The PDK used here is ASAP7 with modified .lib files: the timing, capacitance and power values were changed, while the .lef, .gds and wire RC files are unchanged. All results below are for the modified .lib, and differ from what the original PDK gives.

### src/rtl/dmem_pkg.sv
// Shared definitions for the data-memory arbiter: memop encodings and FSM states.
package dmem_pkg;

    // Memop encodings shared by the requesters and the memory port.
    localparam logic [2:0] MOP_LB  = 3'b000;
    localparam logic [2:0] MOP_LH  = 3'b001;
    localparam logic [2:0] MOP_LW  = 3'b010;
    localparam logic [2:0] MOP_LWX = 3'b110; // alias of lw (bit 2 is don't-care for words)
    localparam logic [2:0] MOP_LBU = 3'b100;
    localparam logic [2:0] MOP_LHU = 3'b101;

    typedef enum logic [1:0] {
        StIdle,
        StIssue,
        StWait,
        StResp
    } dmem_state_e;

endpackage

### src/rtl/dmem_req_check.sv
// Combinational request checker: flags bad memops, misaligned accesses and
// out-of-range word indices.
//   we_i     1=store, 0=load
//   memop_i  memop encoding
//   addr_i   byte address
//   err_o    1 when the access must not reach memory
module dmem_req_check
    import dmem_pkg::*;
#(
    parameter int unsigned DEPTH = 2048
) (
    input  logic        we_i,
    input  logic [2:0]  memop_i,
    input  logic [31:0] addr_i,
    output logic        err_o
);

    always_comb begin
        err_o = 1'b0;
        case (memop_i)
            MOP_LB:          err_o = 1'b0;
            MOP_LH:          err_o = addr_i[0];
            MOP_LW, MOP_LWX: err_o = (addr_i[1:0] != 2'b00);
            // Unsigned variants are meaningless for stores.
            MOP_LBU:         err_o = we_i;
            MOP_LHU:         err_o = we_i | addr_i[0];
            default:         err_o = 1'b1;
        endcase
        if ({2'b00, addr_i[31:2]} >= DEPTH) begin
            err_o = 1'b1;
        end
    end

endmodule

### src/rtl/dmem_arbiter.sv
// Two-requester arbiter for the single-port data memory. m0 has priority; m1 is
// forced through after MAX_WAIT consecutive losses. One access is in flight at a
// time: IDLE (grant) -> ISSUE (mem_en) -> WAIT (loads) -> RESP (rvalid).
//   clk, rst_n                    clock, async active-low reset
//   mN_req/we/memop/addr/datain   request side, held until mN_gnt
//   mN_gnt                        accept pulse (combinational in IDLE)
//   mN_rvalid/dataout/err         completion pulse with result
//   mem_en/we/memop/addr/datain   memory strobe and command, zero when idle
//   mem_dataout                   extended read data, RD_LAT cycles after mem_en
module dmem_arbiter
    import dmem_pkg::*;
#(
    parameter int unsigned DEPTH    = 2048,
    parameter int unsigned RD_LAT   = 1,
    parameter int unsigned MAX_WAIT = 4
) (
    input  logic        clk,
    input  logic        rst_n,
    input  logic        m0_req,
    input  logic        m0_we,
    input  logic [2:0]  m0_memop,
    input  logic [31:0] m0_addr,
    input  logic [31:0] m0_datain,
    output logic        m0_gnt,
    output logic        m0_rvalid,
    output logic [31:0] m0_dataout,
    output logic        m0_err,
    input  logic        m1_req,
    input  logic        m1_we,
    input  logic [2:0]  m1_memop,
    input  logic [31:0] m1_addr,
    input  logic [31:0] m1_datain,
    output logic        m1_gnt,
    output logic        m1_rvalid,
    output logic [31:0] m1_dataout,
    output logic        m1_err,
    output logic        mem_en,
    output logic        mem_we,
    output logic [2:0]  mem_memop,
    output logic [31:0] mem_addr,
    output logic [31:0] mem_datain,
    input  logic [31:0] mem_dataout
);

    localparam int unsigned CntW = $clog2(MAX_WAIT + 1);
    localparam int unsigned LatW = $clog2(RD_LAT + 1);
    localparam logic [CntW-1:0] CntMax  = CntW'(MAX_WAIT);
    localparam logic [LatW-1:0] LatLast = LatW'(RD_LAT);

    dmem_state_e     state_q, state_d;
    logic            owner_q, owner_d;
    logic            we_q, we_d;
    logic [2:0]      memop_q, memop_d;
    logic [31:0]     addr_q, addr_d;
    logic [31:0]     datain_q, datain_d;
    logic            err_q, err_d;
    logic [31:0]     rdata_q, rdata_d;
    logic [CntW-1:0] cnt_q, cnt_d;
    logic [LatW-1:0] lat_q, lat_d;

    logic        sel_m1;
    logic        sel_we;
    logic [2:0]  sel_memop;
    logic [31:0] sel_addr;
    logic [31:0] sel_datain;
    logic        sel_err;

    assign sel_m1     = m1_req & (~m0_req | (cnt_q == CntMax));
    assign sel_we     = sel_m1 ? m1_we     : m0_we;
    assign sel_memop  = sel_m1 ? m1_memop  : m0_memop;
    assign sel_addr   = sel_m1 ? m1_addr   : m0_addr;
    assign sel_datain = sel_m1 ? m1_datain : m0_datain;

    dmem_req_check #(
        .DEPTH (DEPTH)
    ) u_req_check (
        .we_i    (sel_we),
        .memop_i (sel_memop),
        .addr_i  (sel_addr),
        .err_o   (sel_err)
    );

    always_comb begin
        state_d  = state_q;
        owner_d  = owner_q;
        we_d     = we_q;
        memop_d  = memop_q;
        addr_d   = addr_q;
        datain_d = datain_q;
        err_d    = err_q;
        rdata_d  = rdata_q;
        cnt_d    = cnt_q;
        lat_d    = lat_q;
        m0_gnt   = 1'b0;
        m1_gnt   = 1'b0;

        // Starvation count only tracks an uninterrupted m1 request.
        if (!m1_req) begin
            cnt_d = '0;
        end

        case (state_q)
            StIdle: begin
                if (m0_req || m1_req) begin
                    m0_gnt   = ~sel_m1;
                    m1_gnt   = sel_m1;
                    owner_d  = sel_m1;
                    we_d     = sel_we;
                    memop_d  = sel_memop;
                    addr_d   = sel_addr;
                    datain_d = sel_datain;
                    err_d    = sel_err;
                    rdata_d  = '0;
                    if (sel_m1) begin
                        cnt_d = '0;
                    end else if (m1_req && (cnt_q != CntMax)) begin
                        cnt_d = cnt_q + CntW'(1);
                    end
                    state_d = StIssue;
                end
            end
            StIssue: begin
                if (err_q || we_q) begin
                    state_d = StResp;
                end else begin
                    lat_d   = LatW'(1);
                    state_d = StWait;
                end
            end
            StWait: begin
                if (lat_q == LatLast) begin
                    rdata_d = mem_dataout;
                    state_d = StResp;
                end else begin
                    lat_d = lat_q + LatW'(1);
                end
            end
            StResp: begin
                state_d = StIdle;
            end
            default: begin
                state_d = StIdle;
            end
        endcase
    end

    always_ff @(posedge clk or negedge rst_n) begin
        if (!rst_n) begin
            state_q  <= StIdle;
            owner_q  <= 1'b0;
            we_q     <= 1'b0;
            memop_q  <= '0;
            addr_q   <= '0;
            datain_q <= '0;
            err_q    <= 1'b0;
            rdata_q  <= '0;
            cnt_q    <= '0;
            lat_q    <= '0;
        end else begin
            state_q  <= state_d;
            owner_q  <= owner_d;
            we_q     <= we_d;
            memop_q  <= memop_d;
            addr_q   <= addr_d;
            datain_q <= datain_d;
            err_q    <= err_d;
            rdata_q  <= rdata_d;
            cnt_q    <= cnt_d;
            lat_q    <= lat_d;
        end
    end

    // rdata_q is cleared at grant and only loaded for good loads, so stores
    // and errors return zero without extra gating.
    always_comb begin
        mem_en     = (state_q == StIssue) & ~err_q;
        mem_we     = mem_en & we_q;
        mem_memop  = mem_en ? memop_q  : '0;
        mem_addr   = mem_en ? addr_q   : '0;
        mem_datain = mem_en ? datain_q : '0;
        m0_rvalid  = (state_q == StResp) & ~owner_q;
        m1_rvalid  = (state_q == StResp) & owner_q;
        m0_err     = m0_rvalid & err_q;
        m1_err     = m1_rvalid & err_q;
        m0_dataout = m0_rvalid ? rdata_q : '0;
        m1_dataout = m1_rvalid ? rdata_q : '0;
    end

endmodule
### config.mk
export PLATFORM = asap7
export DESIGN_NAME = dmem_arbiter
export DESIGN_NICKNAME = d
export VERILOG_FILES = /design/src/rtl/dmem_pkg.sv /design/src/rtl/dmem_req_check.sv /design/src/rtl/dmem_arbiter.sv
export SDC_FILE = /design/constraint.sdc
export NUM_CORES = 1
export LEC_CHECK = 0
export ABC_AREA = 1
export BUFFER_PORTS_ARGS = -buffer_cell BUFx2_ASAP7_75t_R
export CAP_MARGIN = 15
export CORE_ASPECT_RATIO = 0.5
export CORE_MARGIN = 0.75
export CORE_UTILIZATION = 45
export CORNER = TC
export DETAILED_ROUTE_END_ITERATION = 10
export PLACE_DENSITY = 0.81
export SLEW_MARGIN = 40
export SYNTH_ARGS = -nofsm -noshare
export SYNTH_HDL_FRONTEND = slang
export SYNTH_SLANG_ARGS = --single-unit
export TC_NLDM_LIB_FILES = /design/modified/asap7sc7p5t_AO_RVT_TT_nldm_211120.lib /design/modified/asap7sc7p5t_INVBUF_RVT_TT_nldm_220122.lib /design/modified/asap7sc7p5t_OA_RVT_TT_nldm_211120.lib /design/modified/asap7sc7p5t_SIMPLE_RVT_TT_nldm_211120.lib /design/modified/asap7sc7p5t_SEQ_RVT_TT_nldm_220123.lib
### constraint.sdc
# times in ps, capacitances in fF
create_clock -name clk -period 470 [get_ports clk]
set_clock_uncertainty 20 [all_clocks]
set_input_delay 23.5 -clock clk [delete_from_list [all_inputs] [get_ports clk]]
set_output_delay 23.5 -clock clk [all_outputs]
set_load 10 [all_outputs]
### asap7_excerpts/config.mk
# From asap7/config.mk (excerpt)
# The design's config.mk overrides what is set with ?=.
export DONT_USE_CELLS          = *x1p*_ASAP7* *xp*_ASAP7*
export DONT_USE_CELLS          += SDF* ICG*
export MIN_ROUTING_LAYER       ?= M2
export MIN_CLK_ROUTING_LAYER   ?= M4
export MAX_ROUTING_LAYER       ?= M7
### asap7_excerpts/tech.lef
# From asap7/lef/asap7_tech_1x_201209.lef (excerpt)
LAYER M2
  TYPE ROUTING ;
  DIRECTION HORIZONTAL ;
  WIDTH 0.018 ;
  PITCH 0.045 0.036 ;
END M2
LAYER M3
  TYPE ROUTING ;
  DIRECTION VERTICAL ;
  PITCH 0.036 ;
  WIDTH 0.018 ;
END M3
LAYER M4
  TYPE ROUTING ;
  DIRECTION HORIZONTAL ;
  PITCH 0.048 ;
  WIDTH 0.024 ;
END M4
LAYER M5
  TYPE ROUTING ;
  DIRECTION VERTICAL ;
  PITCH 0.048 ;
  WIDTH 0.024 ;
END M5
LAYER M6
  TYPE ROUTING ;
  DIRECTION HORIZONTAL ;
  PITCH 0.064 ;
  WIDTH 0.032 ;
END M6
LAYER M7
  TYPE ROUTING ;
  DIRECTION VERTICAL ;
  PITCH 0.064 ;
  WIDTH 0.032 ;
  TYPE ROUTING ;
  DIRECTION VERTICAL ;
END M7
# From asap7/lef/asap7sc7p5t_28_R_1x_220121a.lef (excerpt)
SITE asap7sc7p5t
  CLASS CORE ;
  SIZE 0.054 BY 0.270 ;
END asap7sc7p5t
### asap7_excerpts/setRC.tcl
# From asap7/setRC.tcl (excerpt)
# kohm/um and fF/um, for estimates until the routed wires are extracted.
set_layer_rc -layer M2 -resistance 4.62311E-02 -capacitance 1.84542E-01
set_layer_rc -layer M3 -resistance 3.63251E-02 -capacitance 1.53955E-01
set_layer_rc -layer M4 -resistance 2.03083E-02 -capacitance 1.89434E-01
set_layer_rc -layer M5 -resistance 1.93005E-02 -capacitance 1.71593E-01
set_layer_rc -layer M6 -resistance 1.18619E-02 -capacitance 1.76146E-01
set_layer_rc -layer M7 -resistance 1.25311E-02 -capacitance 1.47030E-01
set_wire_rc -signal -resistance 3.23151E-02 -capacitance 1.73323E-01
set_wire_rc -clock -resistance 5.13971E-02 -capacitance 1.44549E-01
### asap7_excerpts/modified/cells.lib
/* modified .lib: these are not the original PDK's values */
/* An excerpt, not the whole library; the values are the modified ones that the flow read. It holds,
   for a selection of cell families, the type with the most total area after synthesis (run 1). Some
   cells of the worst setup path after layout (run 1) are included. Some of that path's arcs have
   their delay table, with only the index points near the path's slews and loads. Further tables are
   examples, with their first few index points only. Units and nominal conditions, the same in each
   file, are given once. Other cells, attributes and tables are omitted. */
/* /design/modified/asap7sc7p5t_AO_RVT_TT_nldm_211120.lib (modified) */
library (asap7sc7p5t_AO_RVT_TT_nldm_211120) {
  delay_model : table_lookup;
  capacitive_load_unit (1,ff);
  leakage_power_unit : "1pW";
  time_unit : "1ps";
  voltage_unit : "1V";
  nom_voltage : 0.7;
  lu_table_template (delay_template_7x7_x1) {
    variable_1 : input_net_transition;
    variable_2 : total_output_net_capacitance;
  }
  power_lut_template (power_template_7x7_x1) {
    variable_1 : input_transition_time;
    variable_2 : total_output_net_capacitance;
  }
  cell (AO221x2_ASAP7_75t_R) {
    area : 0.16038;
    leakage_power () {
      value : 114.36;
    }
    pin (Y) {
      direction : output;
      function : "(A1 * A2) + (B1 * B2) + (C)";
      timing () {
        related_pin : "A1";
        timing_sense : positive_unate;
        timing_type : combinational;
        cell_rise (delay_template_7x7_x1) {
          index_1 ("5, 10, 20");
          index_2 ("1.44, 2.88, 5.76");
          values ( \
            "31.0041, 35.168, 42.0292", \
            "32.4687, 36.6242, 43.4977", \
            "35.518, 39.6747, 46.551" \
          );
        }
      }
      internal_power () {
        related_pin : "C";
        when : "(!A1 * !A2 * !B1 * !B2)";
        rise_power (power_template_7x7_x1) {
          index_1 ("5, 10, 20");
          index_2 ("1.44, 2.88");
          values ( \
            "0.226691, 0.236852", \
            "0.223966, 0.233592", \
            "0.21625, 0.223762" \
          );
        }
      }
    }
    pin (A1) {
      direction : input;
      capacitance : 0.64575;
    }
    pin (A2) {
      direction : input;
      capacitance : 0.598874;
    }
    pin (B1) {
      direction : input;
      capacitance : 0.709056;
    }
    pin (B2) {
      direction : input;
      capacitance : 0.664061;
    }
    pin (C) {
      direction : input;
      capacitance : 0.659358;
    }
  }
}
/* /design/modified/asap7sc7p5t_INVBUF_RVT_TT_nldm_220122.lib (modified) */
library (asap7sc7p5t_INVBUF_RVT_TT_nldm_211120) {
  lu_table_template (delay_template_7x7_x1) {
    variable_1 : input_net_transition;
    variable_2 : total_output_net_capacitance;
  }
  cell (BUFx2_ASAP7_75t_R) {
    area : 0.0729;
    leakage_power () {
      value : 94.1339;
    }
    pin (Y) {
      direction : output;
      function : "A";
    }
    pin (A) {
      direction : input;
      capacitance : 0.646478;
    }
  }
  cell (BUFx6f_ASAP7_75t_R) {
    area : 0.1458;
    pin (Y) {
      direction : output;
      function : "A";
      timing () {
        related_pin : "A";
        timing_sense : positive_unate;
        timing_type : combinational;
        cell_fall (delay_template_7x7_x1) {
          index_1 ("20, 40");
          index_2 ("5.76, 11.52");
          values ( \
            "36.6271, 42.5049", \
            "46.1796, 52.2616" \
          );
        }
      }
    }
    pin (A) {
      direction : input;
      capacitance : 1.45547;
    }
  }
  cell (INVx1_ASAP7_75t_R) {
    area : 0.04374;
    leakage_power () {
      value : 26.6026;
    }
    pin (Y) {
      direction : output;
      function : "!A";
    }
    pin (A) {
      direction : input;
      capacitance : 0.638526;
    }
  }
  cell (INVx2_ASAP7_75t_R) {
    area : 0.05832;
    pin (Y) {
      direction : output;
      function : "!A";
      timing () {
        related_pin : "A";
        timing_sense : negative_unate;
        timing_type : combinational;
        cell_fall (delay_template_7x7_x1) {
          index_1 ("40, 80");
          index_2 ("5.76, 11.52");
          values ( \
            "23.5046, 33.7202", \
            "31.6613, 45.3669" \
          );
        }
      }
    }
    pin (A) {
      direction : input;
      capacitance : 1.22859;
    }
  }
}
/* /design/modified/asap7sc7p5t_OA_RVT_TT_nldm_211120.lib (modified) */
library (asap7sc7p5t_OA_RVT_TT_nldm_211120) {
  lu_table_template (delay_template_7x7_x1) {
    variable_1 : input_net_transition;
    variable_2 : total_output_net_capacitance;
  }
  cell (OA21x2_ASAP7_75t_R) {
    area : 0.10206;
    leakage_power () {
      value : 92.4674;
    }
    pin (Y) {
      direction : output;
      function : "(A1 * B) + (A2 * B)";
      timing () {
        related_pin : "A1";
        timing_sense : positive_unate;
        timing_type : combinational;
        cell_rise (delay_template_7x7_x1) {
          index_1 ("5, 10");
          index_2 ("1.44, 2.88");
          values ( \
            "30.2903, 35.5863", \
            "32.4743, 37.7667" \
          );
        }
      }
    }
    pin (A1) {
      direction : input;
      capacitance : 0.698902;
    }
    pin (A2) {
      direction : input;
      capacitance : 0.736963;
    }
    pin (B) {
      direction : input;
      capacitance : 0.721544;
    }
  }
}
/* /design/modified/asap7sc7p5t_SIMPLE_RVT_TT_nldm_211120.lib (modified) */
library (asap7sc7p5t_SIMPLE_RVT_TT_nldm_211120) {
  lu_table_template (delay_template_7x7_x1) {
    variable_1 : input_net_transition;
    variable_2 : total_output_net_capacitance;
  }
  power_lut_template (power_template_7x7_x1) {
    variable_1 : input_transition_time;
    variable_2 : total_output_net_capacitance;
  }
  cell (AND2x2_ASAP7_75t_R) {
    area : 0.08748;
    leakage_power () {
      value : 71.8973;
    }
    pin (Y) {
      direction : output;
      function : "(A * B)";
      timing () {
        related_pin : "A";
        timing_sense : positive_unate;
        timing_type : combinational;
        cell_rise (delay_template_7x7_x1) {
          index_1 ("5, 10");
          index_2 ("1.44, 2.88, 5.76");
          values ( \
            "30.021, 35.5569, 45.1749", \
            "31.8924, 37.4116, 47.0666" \
          );
        }
      }
    }
    pin (A) {
      direction : input;
      capacitance : 0.478493;
    }
    pin (B) {
      direction : input;
      capacitance : 0.521059;
    }
  }
  cell (NAND2x1_ASAP7_75t_R) {
    area : 0.08748;
    leakage_power () {
      value : 47.4425;
    }
    pin (Y) {
      direction : output;
      function : "(!A) + (!B)";
    }
    pin (A) {
      direction : input;
      capacitance : 1.24763;
    }
    pin (B) {
      direction : input;
      capacitance : 1.24782;
    }
  }
  cell (NAND2x2_ASAP7_75t_R) {
    area : 0.1458;
    pin (Y) {
      direction : output;
      function : "(!A) + (!B)";
      timing () {
        related_pin : "B";
        timing_sense : negative_unate;
        timing_type : combinational;
        cell_rise (delay_template_7x7_x1) {
          index_1 ("20, 40, 80");
          index_2 ("2.88, 5.76, 11.52");
          values ( \
            "19.6264, 26.4496, 39.8438", \
            "26.2698, 34.8952, 48.7337", \
            "35.8414, 47.455, 64.9632" \
          );
        }
      }
    }
    pin (A) {
      direction : input;
      capacitance : 2.42178;
    }
    pin (B) {
      direction : input;
      capacitance : 2.5698;
    }
  }
  cell (NOR2x1_ASAP7_75t_R) {
    area : 0.08748;
    leakage_power () {
      value : 71.3946;
    }
    pin (Y) {
      direction : output;
      function : "(!A * !B)";
      internal_power () {
        related_pin : "B";
        rise_power (power_template_7x7_x1) {
          index_1 ("5, 10");
          index_2 ("0.72, 1.44, 2.88");
          values ( \
            "0.212115, 0.216272, 0.21926", \
            "0.205391, 0.211787, 0.213561" \
          );
        }
      }
    }
    pin (A) {
      direction : input;
      capacitance : 0.931265;
    }
    pin (B) {
      direction : input;
      capacitance : 0.945977;
    }
  }
  cell (NOR2x2_ASAP7_75t_R) {
    area : 0.1458;
    pin (Y) {
      direction : output;
      function : "(!A * !B)";
      timing () {
        related_pin : "B";
        timing_sense : negative_unate;
        timing_type : combinational;
        cell_fall (delay_template_7x7_x1) {
          index_1 ("20, 40, 80");
          index_2 ("5.76, 11.52");
          values ( \
            "23.2193, 34.1482", \
            "30.5576, 42.4647", \
            "40.9292, 56.7093" \
          );
        }
      }
    }
    pin (A) {
      direction : input;
      capacitance : 1.79563;
    }
    pin (B) {
      direction : input;
      capacitance : 1.90727;
    }
  }
  cell (TIEHIx1_ASAP7_75t_R) {
    area : 0.04374;
    leakage_power () {
      value : 0.438416;
    }
    pin (H) {
      direction : output;
      function : "1";
    }
  }
  cell (XOR2x2_ASAP7_75t_R) {
    area : 0.16038;
    leakage_power () {
      value : 220.151;
    }
    pin (Y) {
      direction : output;
      function : "(A * !B) + (!A * B)";
      timing () {
        related_pin : "A";
        timing_sense : positive_unate;
        timing_type : combinational;
        when : "!B";
        cell_rise (delay_template_7x7_x1) {
          index_1 ("5, 10, 20");
          index_2 ("1.44, 2.88");
          values ( \
            "29.5646, 34.5786", \
            "31.1128, 36.1234", \
            "33.9835, 38.9708" \
          );
        }
      }
    }
    pin (A) {
      direction : input;
      capacitance : 1.26155;
    }
    pin (B) {
      direction : input;
      capacitance : 1.33168;
    }
  }
}
/* /design/modified/asap7sc7p5t_SEQ_RVT_TT_nldm_220123.lib (modified) */
library (asap7sc7p5t_SEQ_RVT_TT_nldm_220123) {
  lu_table_template (delay_template_7x7) {
    variable_1 : input_net_transition;
    variable_2 : total_output_net_capacitance;
  }
  power_lut_template (passive_power_template_7x1) {
    variable_1 : input_transition_time;
  }
  cell (DFFASRHQNx1_ASAP7_75t_R) {
    area : 0.37908;
    leakage_power () {
      value : 242.386;
    }
    pin (QN) {
      direction : output;
      function : "IQN";
      timing () {
        related_pin : "CLK";
        timing_sense : non_unate;
        timing_type : rising_edge;
        cell_rise (delay_template_7x7) {
          index_1 ("40, 80");
          index_2 ("1.44, 2.88, 5.76");
          values ( \
            "82.5717, 93.0716, 110.423", \
            "92.2918, 102.792, 120.143" \
          );
        }
      }
    }
    pin (CLK) {
      direction : input;
      capacitance : 0.629543;
      internal_power () {
        when : "(!D * !RESETN * !SETN * !QN)";
        rise_power (passive_power_template_7x1) {
          index_1 ("5, 10");
          values ( \
            "0.250993, 0.248262" \
          );
        }
      }
    }
    pin (D) {
      direction : input;
      capacitance : 0.763883;
    }
    pin (RESETN) {
      direction : input;
      capacitance : 1.00611;
    }
    pin (SETN) {
      direction : input;
      capacitance : 1.46805;
    }
    ff (IQN,IQNN) {
      clear : "!SETN";
      clocked_on : "CLK";
      next_state : "!D";
      preset : "!RESETN";
    }
  }
}
Results with the modified .lib:
* Word-level counts from Yosys, hierarchy flattened
Index checks and enable logic that the tools add are counted.
** Word-level totals
- Word-level logic and storage cells :: 82
- Input bits :: 172
- Output and inout bits :: 139
- Register bits after elaboration :: 108
** Cells by class
- Reduce and logical (&&, ||, !) cells :: 13
- Bitwise gates (word level) :: 13
- $add $sub $neg :: 2
- Equal/unequal tests :: 13
- Magnitude comparators :: 1
- Muxes and demuxes :: 30
** Operator list (number)
- $mux 32 :: 8
- $pmux 32 s2 :: 1
- $ge 30x12->1 const B :: 1
- $mux 3 :: 7
- $eq 3x3->1 const B :: 4
- $mux 1 :: 9
- $pmux 2 s4 :: 1
- $and 1x1->1 :: 7
- $ne 2x2->1 const B :: 3
- $reduce_and 2->1 :: 3
- $reduce_bool 2->1 :: 3
- $pmux 1 s5 :: 1
- $eq 2x2->1 const B :: 2
- $mux 2 :: 2
- $not 1->1 :: 4
- $add 3x1->3 const B :: 1
- $eq 3x1->1 const B :: 1
- $eq 3x2->1 const B :: 1
- $logic_not 3->1 :: 1
- $ne 3x3->1 const B :: 1
- $reduce_and 3->1 :: 1
- $eq 2x1->1 const B :: 1
- $logic_not 2->1 :: 1
- $logic_or 1x1->1 :: 2
- other kinds (5) :: 6

* Depth between registers and ports, before layout
Gate-level depths: netlist (run 1).
- Depth in word-level cells :: 8
- Gate-level depth with buffers :: 11
- Depth with buffers taken out :: 11

* Hierarchy
From an unflattened synthesis (run 1), not the netlist that was laid out.
** Second synthesis, totals
- Cells, all modules :: 856
- Area, all modules :: 106.376 um^2
** By module, submodules not included
- dmem_arbiter :: seq. area each 40.941 um^2, times used 1, cells each 824, area an instance 103.766 um^2
- dmem_req_check :: seq. area each 0.000 um^2, times used 1, cells each 32, area an instance 2.610 um^2

* Worst setup path after synthesis (run 1)
Ideal clock, no wire load.
- Kind :: register to output
- From :: register state_q[0]
- To :: output mem_datain[11]
- Stages on the path, launching flop included :: 8
- Buffers on the path :: 2
- Setup slack :: 24.9 ps
- Data required time :: 426.5 ps
- Data arrival time :: 401.6 ps
- Path through :: DFFASRHQNx1 > INVx1 > NAND2x1 > NOR2x1 > INVx2 > BUFx3 > BUFx3 > NOR2x1
** On the way
- Word-level cells in the longest chain between the ends :: 3
** RTL lines
- start: declaration :: RTL line dmem_arbiter.sv:50 : dmem_state_e state_q, state_d;
- start signal: assignment :: RTL line dmem_arbiter.sv:149 : state_q <= StIdle;
- start signal: assignment :: RTL line dmem_arbiter.sv:160 : state_q <= state_d;
- $eq 2x1->1 :: RTL line dmem_arbiter.sv:176 : mem_en = (state_q == StIssue) & ~err_q;
- $and 1x1->1 :: RTL line dmem_arbiter.sv:176
- named net mem_en :: RTL line dmem_arbiter.sv:37 : output logic mem_en,
- $mux 32 :: RTL line dmem_arbiter.sv:180 : mem_datain = mem_en ? datain_q : '0;
- end: declaration :: RTL line dmem_arbiter.sv:41 : output logic [31:0] mem_datain,
The timed path passes the listed nets, and every way through them passes these cells.

* Worst setup path after layout (run 1)
- From :: register state_q[0]
- To :: output mem_addr[27]
** On the way
- Word-level cells in the longest chain between the ends :: 3
** RTL lines
- $eq 2x1->1 :: RTL line dmem_arbiter.sv:176
- $and 1x1->1 :: RTL line dmem_arbiter.sv:176
- $mux 32 :: RTL line dmem_arbiter.sv:179 : mem_addr = mem_en ? addr_q : '0;
- end: declaration :: RTL line dmem_arbiter.sv:40 : output logic [31:0] mem_addr,
Every way passes these cells.

* Use of the excerpt's cells after synthesis (run 1)
** Cells by type
- DFFASRHQNx1 :: number 108, total area 40.941 um^2
- NOR2x1 :: number 228, total area 19.945 um^2
- AO221x2 :: number 30, total area 4.811 um^2
- INVx1 :: number 89, total area 3.893 um^2
- BUFx2 :: number 31, total area 2.260 um^2
- AND2x2 :: number 19, total area 1.662 um^2
- NAND2x1 :: number 17, total area 1.487 um^2
- NOR2x2 :: number 9, total area 1.312 um^2
- BUFx6f :: number 6, total area 0.875 um^2
- OA21x2 :: number 4, total area 0.408 um^2
- INVx2 :: number 5, total area 0.292 um^2
- XOR2x2 :: number 1, total area 0.160 um^2
- NAND2x2 :: number 1, total area 0.146 um^2
- TIEHIx1 :: number 1, total area 0.044 um^2
- types not in the excerpt (13) :: number 138, total area 17.540 um^2
- all cells :: number 687, total area 95.776 um^2

* Slew, load and delay along the final worst setup path (run 1)
Extracted parasitics: loads include the wires, and delays are computed at the effective capacitance, not at the whole load.
** Start of the path
- Kind :: register to output
- Launch clock arrival :: 121.5 ps
** Arc by arc
- DFFASRHQNx1 :: timing arc CLK -> QN, edges rise -> rise, wire delay to the input 0.0 ps, input slew 61.1 ps, fanout 2, load capacitance 2.73 fF, arc delay 97.0 ps
- INVx2 :: timing arc A -> Y, edges rise -> fall, wire delay to the input 0.2 ps, input slew 47.2 ps, fanout 4, load capacitance 6.36 fF, arc delay 25.8 ps
- NAND2x2 :: timing arc B -> Y, edges fall -> rise, wire delay to the input 0.6 ps, input slew 31.4 ps, fanout 2, load capacitance 2.95 fF, arc delay 23.5 ps
- NOR2x2 :: timing arc B -> Y, edges rise -> fall, wire delay to the input 0.4 ps, input slew 35.9 ps, fanout 3, load capacitance 6.28 fF, arc delay 29.7 ps
- INVx5 :: timing arc A -> Y, edges fall -> rise, wire delay to the input 0.8 ps, input slew 37.9 ps, fanout 7, load capacitance 20.40 fF, arc delay 27.7 ps
- BUFx6f :: timing arc A -> Y, edges rise -> rise, wire delay to the input 8.2 ps, input slew 53.2 ps, fanout 6, load capacitance 7.14 fF, arc delay 47.1 ps
- NOR2x1 :: timing arc B -> Y, edges rise -> fall, wire delay to the input 1.4 ps, input slew 25.9 ps, fanout 1, load capacitance 2.04 fF, arc delay 21.3 ps
- BUFx6f :: timing arc A -> Y, edges fall -> fall, wire delay to the input 0.3 ps, input slew 29.3 ps, fanout 1, load capacitance 10.13 fF, arc delay 45.2 ps
** End of the path
- Data arrival time :: 451.6 ps
- Data required time :: 426.5 ps
- Setup slack :: -25.1 ps

Results with the modified .lib:
==> results.toml, run 1 <==
[finish]
fillers = 555
multiInputGateArea_um2 = 49.1
utilization = 0.882
num_antenna_cells = 0
register_area_um2 = 40.9
nets = 1814
drive_above_1_share = 0.623
syn2layout_area_growth_pct = 89.3
final_common_cell = "BUFx2"
final_cell_mix = "BUFx2, NOR2x1, BUFx6f"
final_area_um2 = 181

[timing]
grt_setup_unrepaired = "yes"
setup_viol = 138
whs_ps = -38.1
fin_crit_sh = 1.05
worstMarginPinSlew_ps = 169
fin_crit_ps = 495
finalMaxSlewViolations = 0
fmax_mhz = 2020
relSlewSlack = 0.471
hold_violations = 55
fin_ws_ps = -25.1

[power]
seqPwrFrac = 0.319
pwr-share-clk = 0.095
p_switching_uw = 816
power.density_nw_per_um2 = 9590
combPwrFrac = 0.586
ir_worst_vdd_uv = 4560
p_int_uw = 922
switching_share = 0.470
leakagePower_uw = 0.123

[detailed_routing]
vias_per_cell = 6.86
first_pass_iters = 4
drt_iter0_markers = 349
detail_route.wirelength_mm = 4.33
via_count = 11800
antenna_left = 0
drc = 0
routedWlPerCell_um = 2.52

[clock_tree]
cts_tree = "built"
clkLatencyLatePin_ps = 122
clock_sinks = 108
clk_path_buf_depth = 2
path_clk_slew_ps = 61
cts_inserted_buffers = 9
clock-root-buffer = "BUFx4"
h-tree-depth = 3

[worst_setup_path]
cp-end-kind = "primary output"
crit_fanout = 7
critPathKind = "reg -> out"
cp.required_ps = 427
arrival_ps = 452
reg2reg_from = "state_q[1]"
ff2ff_path_depth = 13
rr_endpoint = "err_q"
start_kind = "register"
rrSetupSlack_ps = -7

[worst_hold_path]
hold_end = "addr_q[4]"
worstHoldStart = "m0_addr[4]"
min-delay-path-class = "in -> reg"
min_path_cells = 4

[die]
dieHeight_um = 11.8
std_cell_rows = 37
dieWidth_um = 22.1
start_util = 0.466
io_pins = 311
die-area_um2 = 262
core_area_um2 = 206

[global_routing]
grt-ovfl-total = 0
grt_pass1_wl_mm = 4.68
grt_max_degree = 46
grt_use_total = 0.142
grt_pass1_vias = 9381

[synth]
ys_ff_latch = 108
yosysSeqAreaShare = 0.427
syn_inst = 687
synthArstFlopShare = 1.00
yosysWarnings = 1
synthFlopType = "DFFASRHQNx1"
syn_avg_cell_area_um2 = 0.139
ys_types = 27
syn_area_um2 = 95.8

[place]
place.gp.congestion = 0.587
io_buffers = 310
pre_cts_slack_ps = 31.7
placedInstanceArea_um2 = 124
hpwl_mm = 1.88

[run_status]
status = "complete, but fails checks"
violations = "negative hold slack, negative setup slack"

[flow_run]
maxCapViolCount = 0
[what timing repair did]
item                                    CTS  global route
hold endpoints to repair                213           109
endpoints found under the setup margin  136           176
setup buffers                             8             1
pin swaps                                 4             3
cloned                                   11             2
hold buffers                            240           288
[cell usage after synthesis (5+ instances only)]
master         n  area [µm²]
BUFx3          9       0.787
NOR2x1       228        19.9
DFFASRHQNx1  108        40.9
NOR3x1        23        3.69
NOR2x2         9        1.31
AOI21x1       41        4.78
AO22x1        32        4.20
AO21x1         9       0.787
BUFx2         31        2.26
NAND2x1       17        1.49
BUFx6f         6       0.875
INVx2          5       0.292
AO221x1       13        1.90
AO221x2       30        4.81
AND2x2        19        1.66
INVx1         89        3.89
[critical path, cell delays in order, from the launching register on]
cell and delay, ps:
DFFASRHQNx1 97, INVx2 26, NAND2x2 23, NOR2x2 30
INVx5 28, BUFx6f 47, NOR2x1 21, BUFx6f 45
[per-stage QoR]
step | power [µW] | setup TNS (ps) | hold WS (ps) | cells
floorplan | 1130 | 0 | -22.5 | 794
global placement | 1220 | 0 | 24.5 | 1154
detailed placement | 1230 | 0 | 24.3 | 1154
CTS | 1570 | -307 | -98.5 | 1428
global route | 1770 | -3046 | -40.7 | 1720
finish | 1740 | -1839 | -38.1 | 1720
[cells by family (layout without fill, tap and decap cells)]
group                  after synthesis  count (layout)  synth area share
other                                1             108          0.000457
AND/OR/NAND/NOR                    300             301             0.298
XOR/XNOR                             1               1           0.00167
AO/OA/AOI/OAI                      133             133             0.182
flip-flops                         108             108             0.427
buffers and inverters              144             995            0.0904
[worst max-delay path by stage]
| stage | from | cells past startpoint | end |
|---|---|---|---|
| after floorplan | state_q[0] | 7 | mem_datain[11] |
| after global placement | cnt_q[0] | 7 | datain_q[14] |
| after detailed placement | cnt_q[0] | 7 | datain_q[13] |
| after CTS | state_q[1] | 6 | m0_dataout[11] |
| after global routing | state_q[0] | 7 | mem_addr[27] |
| final | state_q[0] | 7 | mem_addr[27] |
[flip-flops by register name (all words and copies together) (netlist names), 2 cells and up]
| signal | cells |
|---|---|
| state_q | 2 |
| rdata_q | 32 |
| datain_q | 32 |
| addr_q | 32 |
| memop_q | 3 |
| cnt_q | 3 |
[power groups by stage]
stage	logic (µW)	registers, µW	clock network [µW]
after detailed placement	702	529	0
after floorplan	615	514	0
after global placement	692	528	0
after global routing	1040	558	168
final	1020	554	165
after CTS	878	528	160
[area by class of cell]
| class | instances | share of cell area |
|---|---|---|
| Clock buffer | 9 | 0.00507 |
| Clock inverter | 6 | 0.00555 |
| Inverter | 96 | 0.0253 |
| Multi-Input combinational cell | 435 | 0.271 |
| Sequential cell | 108 | 0.226 |
| Tap cell | 74 | 0.0119 |
| Tie cell | 108 | 0.0261 |
| Timing Repair Buffer | 882 | 0.429 |
| Timing Repair inverter | 2 | 0.000643 |
[metal layers]
layer	global-route usage	up-vias	share of wire	wire length (µm)
M4	0.0396	375	0.13	577
M7	0	-	0	0
M3	0.319	1423	0.53	2310
M5	0.0542	0	0.078	339
M1	-	4002	-	-
M6	0	0	0	0
M2	0.279	5995	0.25	1100
Note: power is estimated with default switching activity, not from simulation.
==> inputs of run 2 (changes only) <==
PLACE_DENSITY = 0.78   (was 0.81)
RECOVER_POWER = 50   (was not set)
Results with the modified .lib:
==> run 2 against run 1 <==
Effect of this change: the run ends with negative hold slack, max-slew violations, negative setup slack unresolved; sequential power grew 3.8%; hold slack worse by 3.1 ps; routed wire length rose by 8.0%; first-iteration DRC count grew 5.2%; core utilization grew 2.9 points; die area stayed put; cell area rose by 3.3%; setup slack worse by 17 ps; count of clock-buffer cells in the layout unchanged; clock power down 4%; sequential cell count unchanged; critical path type is now reg -> reg; highest routed layer is now M7.
==> results.toml, run 2 (same netlist as run 1, synthesis figures left out) <==
[timing]
relSlewSlack = -0.508
fmax_mhz = 1950
grt_setup_unrepaired = "yes"
fin_crit_ps = 512
hold_violations = 48
finalMaxSlewViolations = 55
setup_viol = 156
whs_ps = -41.3
worstMarginPinSlew_ps = 483
fin_crit_sh = 1.09
fin_ws_ps = -41.6

[clock_tree]
h-tree-depth = 3
cts_tree = "built"
clock-root-buffer = "BUFx4"
clk_path_buf_depth = 2
path_clk_slew_ps = 64
cts_inserted_buffers = 9
clkLatencyLatePin_ps = 124
clock_sinks = 108

[detailed_routing]
detail_route.wirelength_mm = 4.68
via_count = 12100
drc = 0
first_pass_iters = 5
routedWlPerCell_um = 2.68
vias_per_cell = 6.96
drt_iter0_markers = 367
antenna_left = 0

[worst_setup_path]
start_kind = "register"
ff2ff_path_depth = 13
reg2reg_from = "cnt_q[1]"
critPathKind = "reg -> reg"
rrSetupSlack_ps = -42
rr_endpoint = "err_q"
cp_cell_sequence = "BUFx3 > INVx5 > NOR2x2 > AOI21x1 > NOR2x2 > BUFx6f > NOR2x1 > NOR2x1 > BUFx2 > AO21x1 > NAND2x1 > NOR2x1 > AOI21x1"
crit_path_max_incr_delay_ps = 93
cpMostUsedCell = "NOR2x1"
cp.buffers_inverters = 4
crit_fanout = 8
cp.required_ps = 548
critPathTopFamily = "buffers and inverters"
worst_path_max_delay_cell = "DFFASRHQNx1"
cp-end-kind = "register"
arrival_ps = 589

[die]
dieHeight_um = 11.8
dieWidth_um = 22.1
die-area_um2 = 262
io_pins = 311
core_area_um2 = 206
start_util = 0.466
std_cell_rows = 37

[place]
hpwl_mm = 1.92
placedInstanceArea_um2 = 124
place.gp.congestion = 0.577
io_buffers = 310

[global_routing]
grt_max_degree = 55
grt_pass1_vias = 9564
grt_use_total = 0.151
grt-ovfl-total = 0
grt_pass1_wl_mm = 4.92

[run_status]
violations = "negative hold slack, max-slew violations, negative setup slack"
status = "complete, but fails checks"

[finish]
syn2layout_area_growth_pct = 95.5
utilization = 0.911
final_common_cell = "BUFx2"
top_regs = "addr_q (32), datain_q (32), rdata_q (32)"
final_cell_mix = "BUFx2, BUFx6f, NOR2x1"
drive_above_1_share = 0.658
final_area_um2 = 187
num_antenna_cells = 0
nets = 1836
fillers = 483

[flow_run]
maxCapViolCount = 0

[worst_hold_path]
min_path_cells = 4
hold_end = "datain_q[1]"
worstHoldStart = "m1_datain[1]"
min-delay-path-class = "in -> reg"

[power]
leakagePower_uw = 0.131
ir_worst_vdd_uv = 4720
power.density_nw_per_um2 = 9320
[run 2: cell types whose count changed in the layout (fill, tap and decap cells not counted), moves of 7 or more]
cell and delta:
BUFx12f +10, BUFx2 +7, BUFx3 +10, NOR2x1 -52
NOR2x2 +51
[run 2: tightest hold or removal path, stage by stage]
cell and delay (ps):
BUFx2 24, BUFx2 29, BUFx2 29, AO221x2 29
[run 2: worst max path at each step]
stage	cells after the start	start	slack [ps]	endpoint
after floorplan	7	state_q[0]	25	mem_datain[11]
after global placement	7	cnt_q[1]	20	addr_q[8]
after detailed placement	7	cnt_q[1]	14	addr_q[8]
after CTS	6	state_q[1]	-20	m0_dataout[21]
after global routing	13	cnt_q[1]	-46	err_q
final	13	cnt_q[1]	-42	err_q
[run 2: power breakdown]
part           internal (µW)  total, µW  switching [µW]
combinational            464       1010             549
clock                   38.0        158             120
sequential               410        575             165
[run 2: routing by layer]
layer | routed length, µm | vias to the layer above | track usage
M6 | 4 | 2 | 0
M3 | 2450 | 1535 | 0.334
M5 | 372 | 6 | 0.0664
M4 | 666 | 374 | 0.0377
M7 | 5 | - | 0
M2 | 1170 | 6167 | 0.301
M1 | - | 4045 | -
[run 2: repair_timing]
item	4_1_cts	5_1_grt
endpoints found under the setup margin	131	167
hold buffers	242	292
cloned	17	3
hold endpoints to repair	159	105
setup buffers	8	10
pin swaps	3	6
[run 2: metrics by stage]
stage                     worst slack [ps]  setup TNS (ps)  hold slack, ps  cells  power, µW
after floorplan                       24.9               0           -22.5    794       1130
after global placement                19.9               0            35.7   1156       1230
after detailed placement              13.6               0            37.5   1156       1240
after CTS                            -19.9           -1506           -99.2   1438       1550
after global routing                 -46.3           -4050           -45.9   1742       1770
final                                -41.6           -2578           -41.3   1742       1750
[run 2: area by class of cell]
cell class / instances / area [µm²] / share of cell area
Clock inverter: 6 / 0.671 / 0.00358
Multi-Input combinational cell: 434 / 52.0 / 0.278
Clock buffer: 9 / 0.919 / 0.00491
Timing Repair Buffer: 904 / 80.9 / 0.432
Timing Repair inverter: 3 / 0.262 / 0.00140
Tap cell: 74 / 2.16 / 0.0115
Sequential cell: 108 / 40.9 / 0.219
Inverter: 96 / 4.62 / 0.0247
Tie cell: 108 / 4.72 / 0.0252
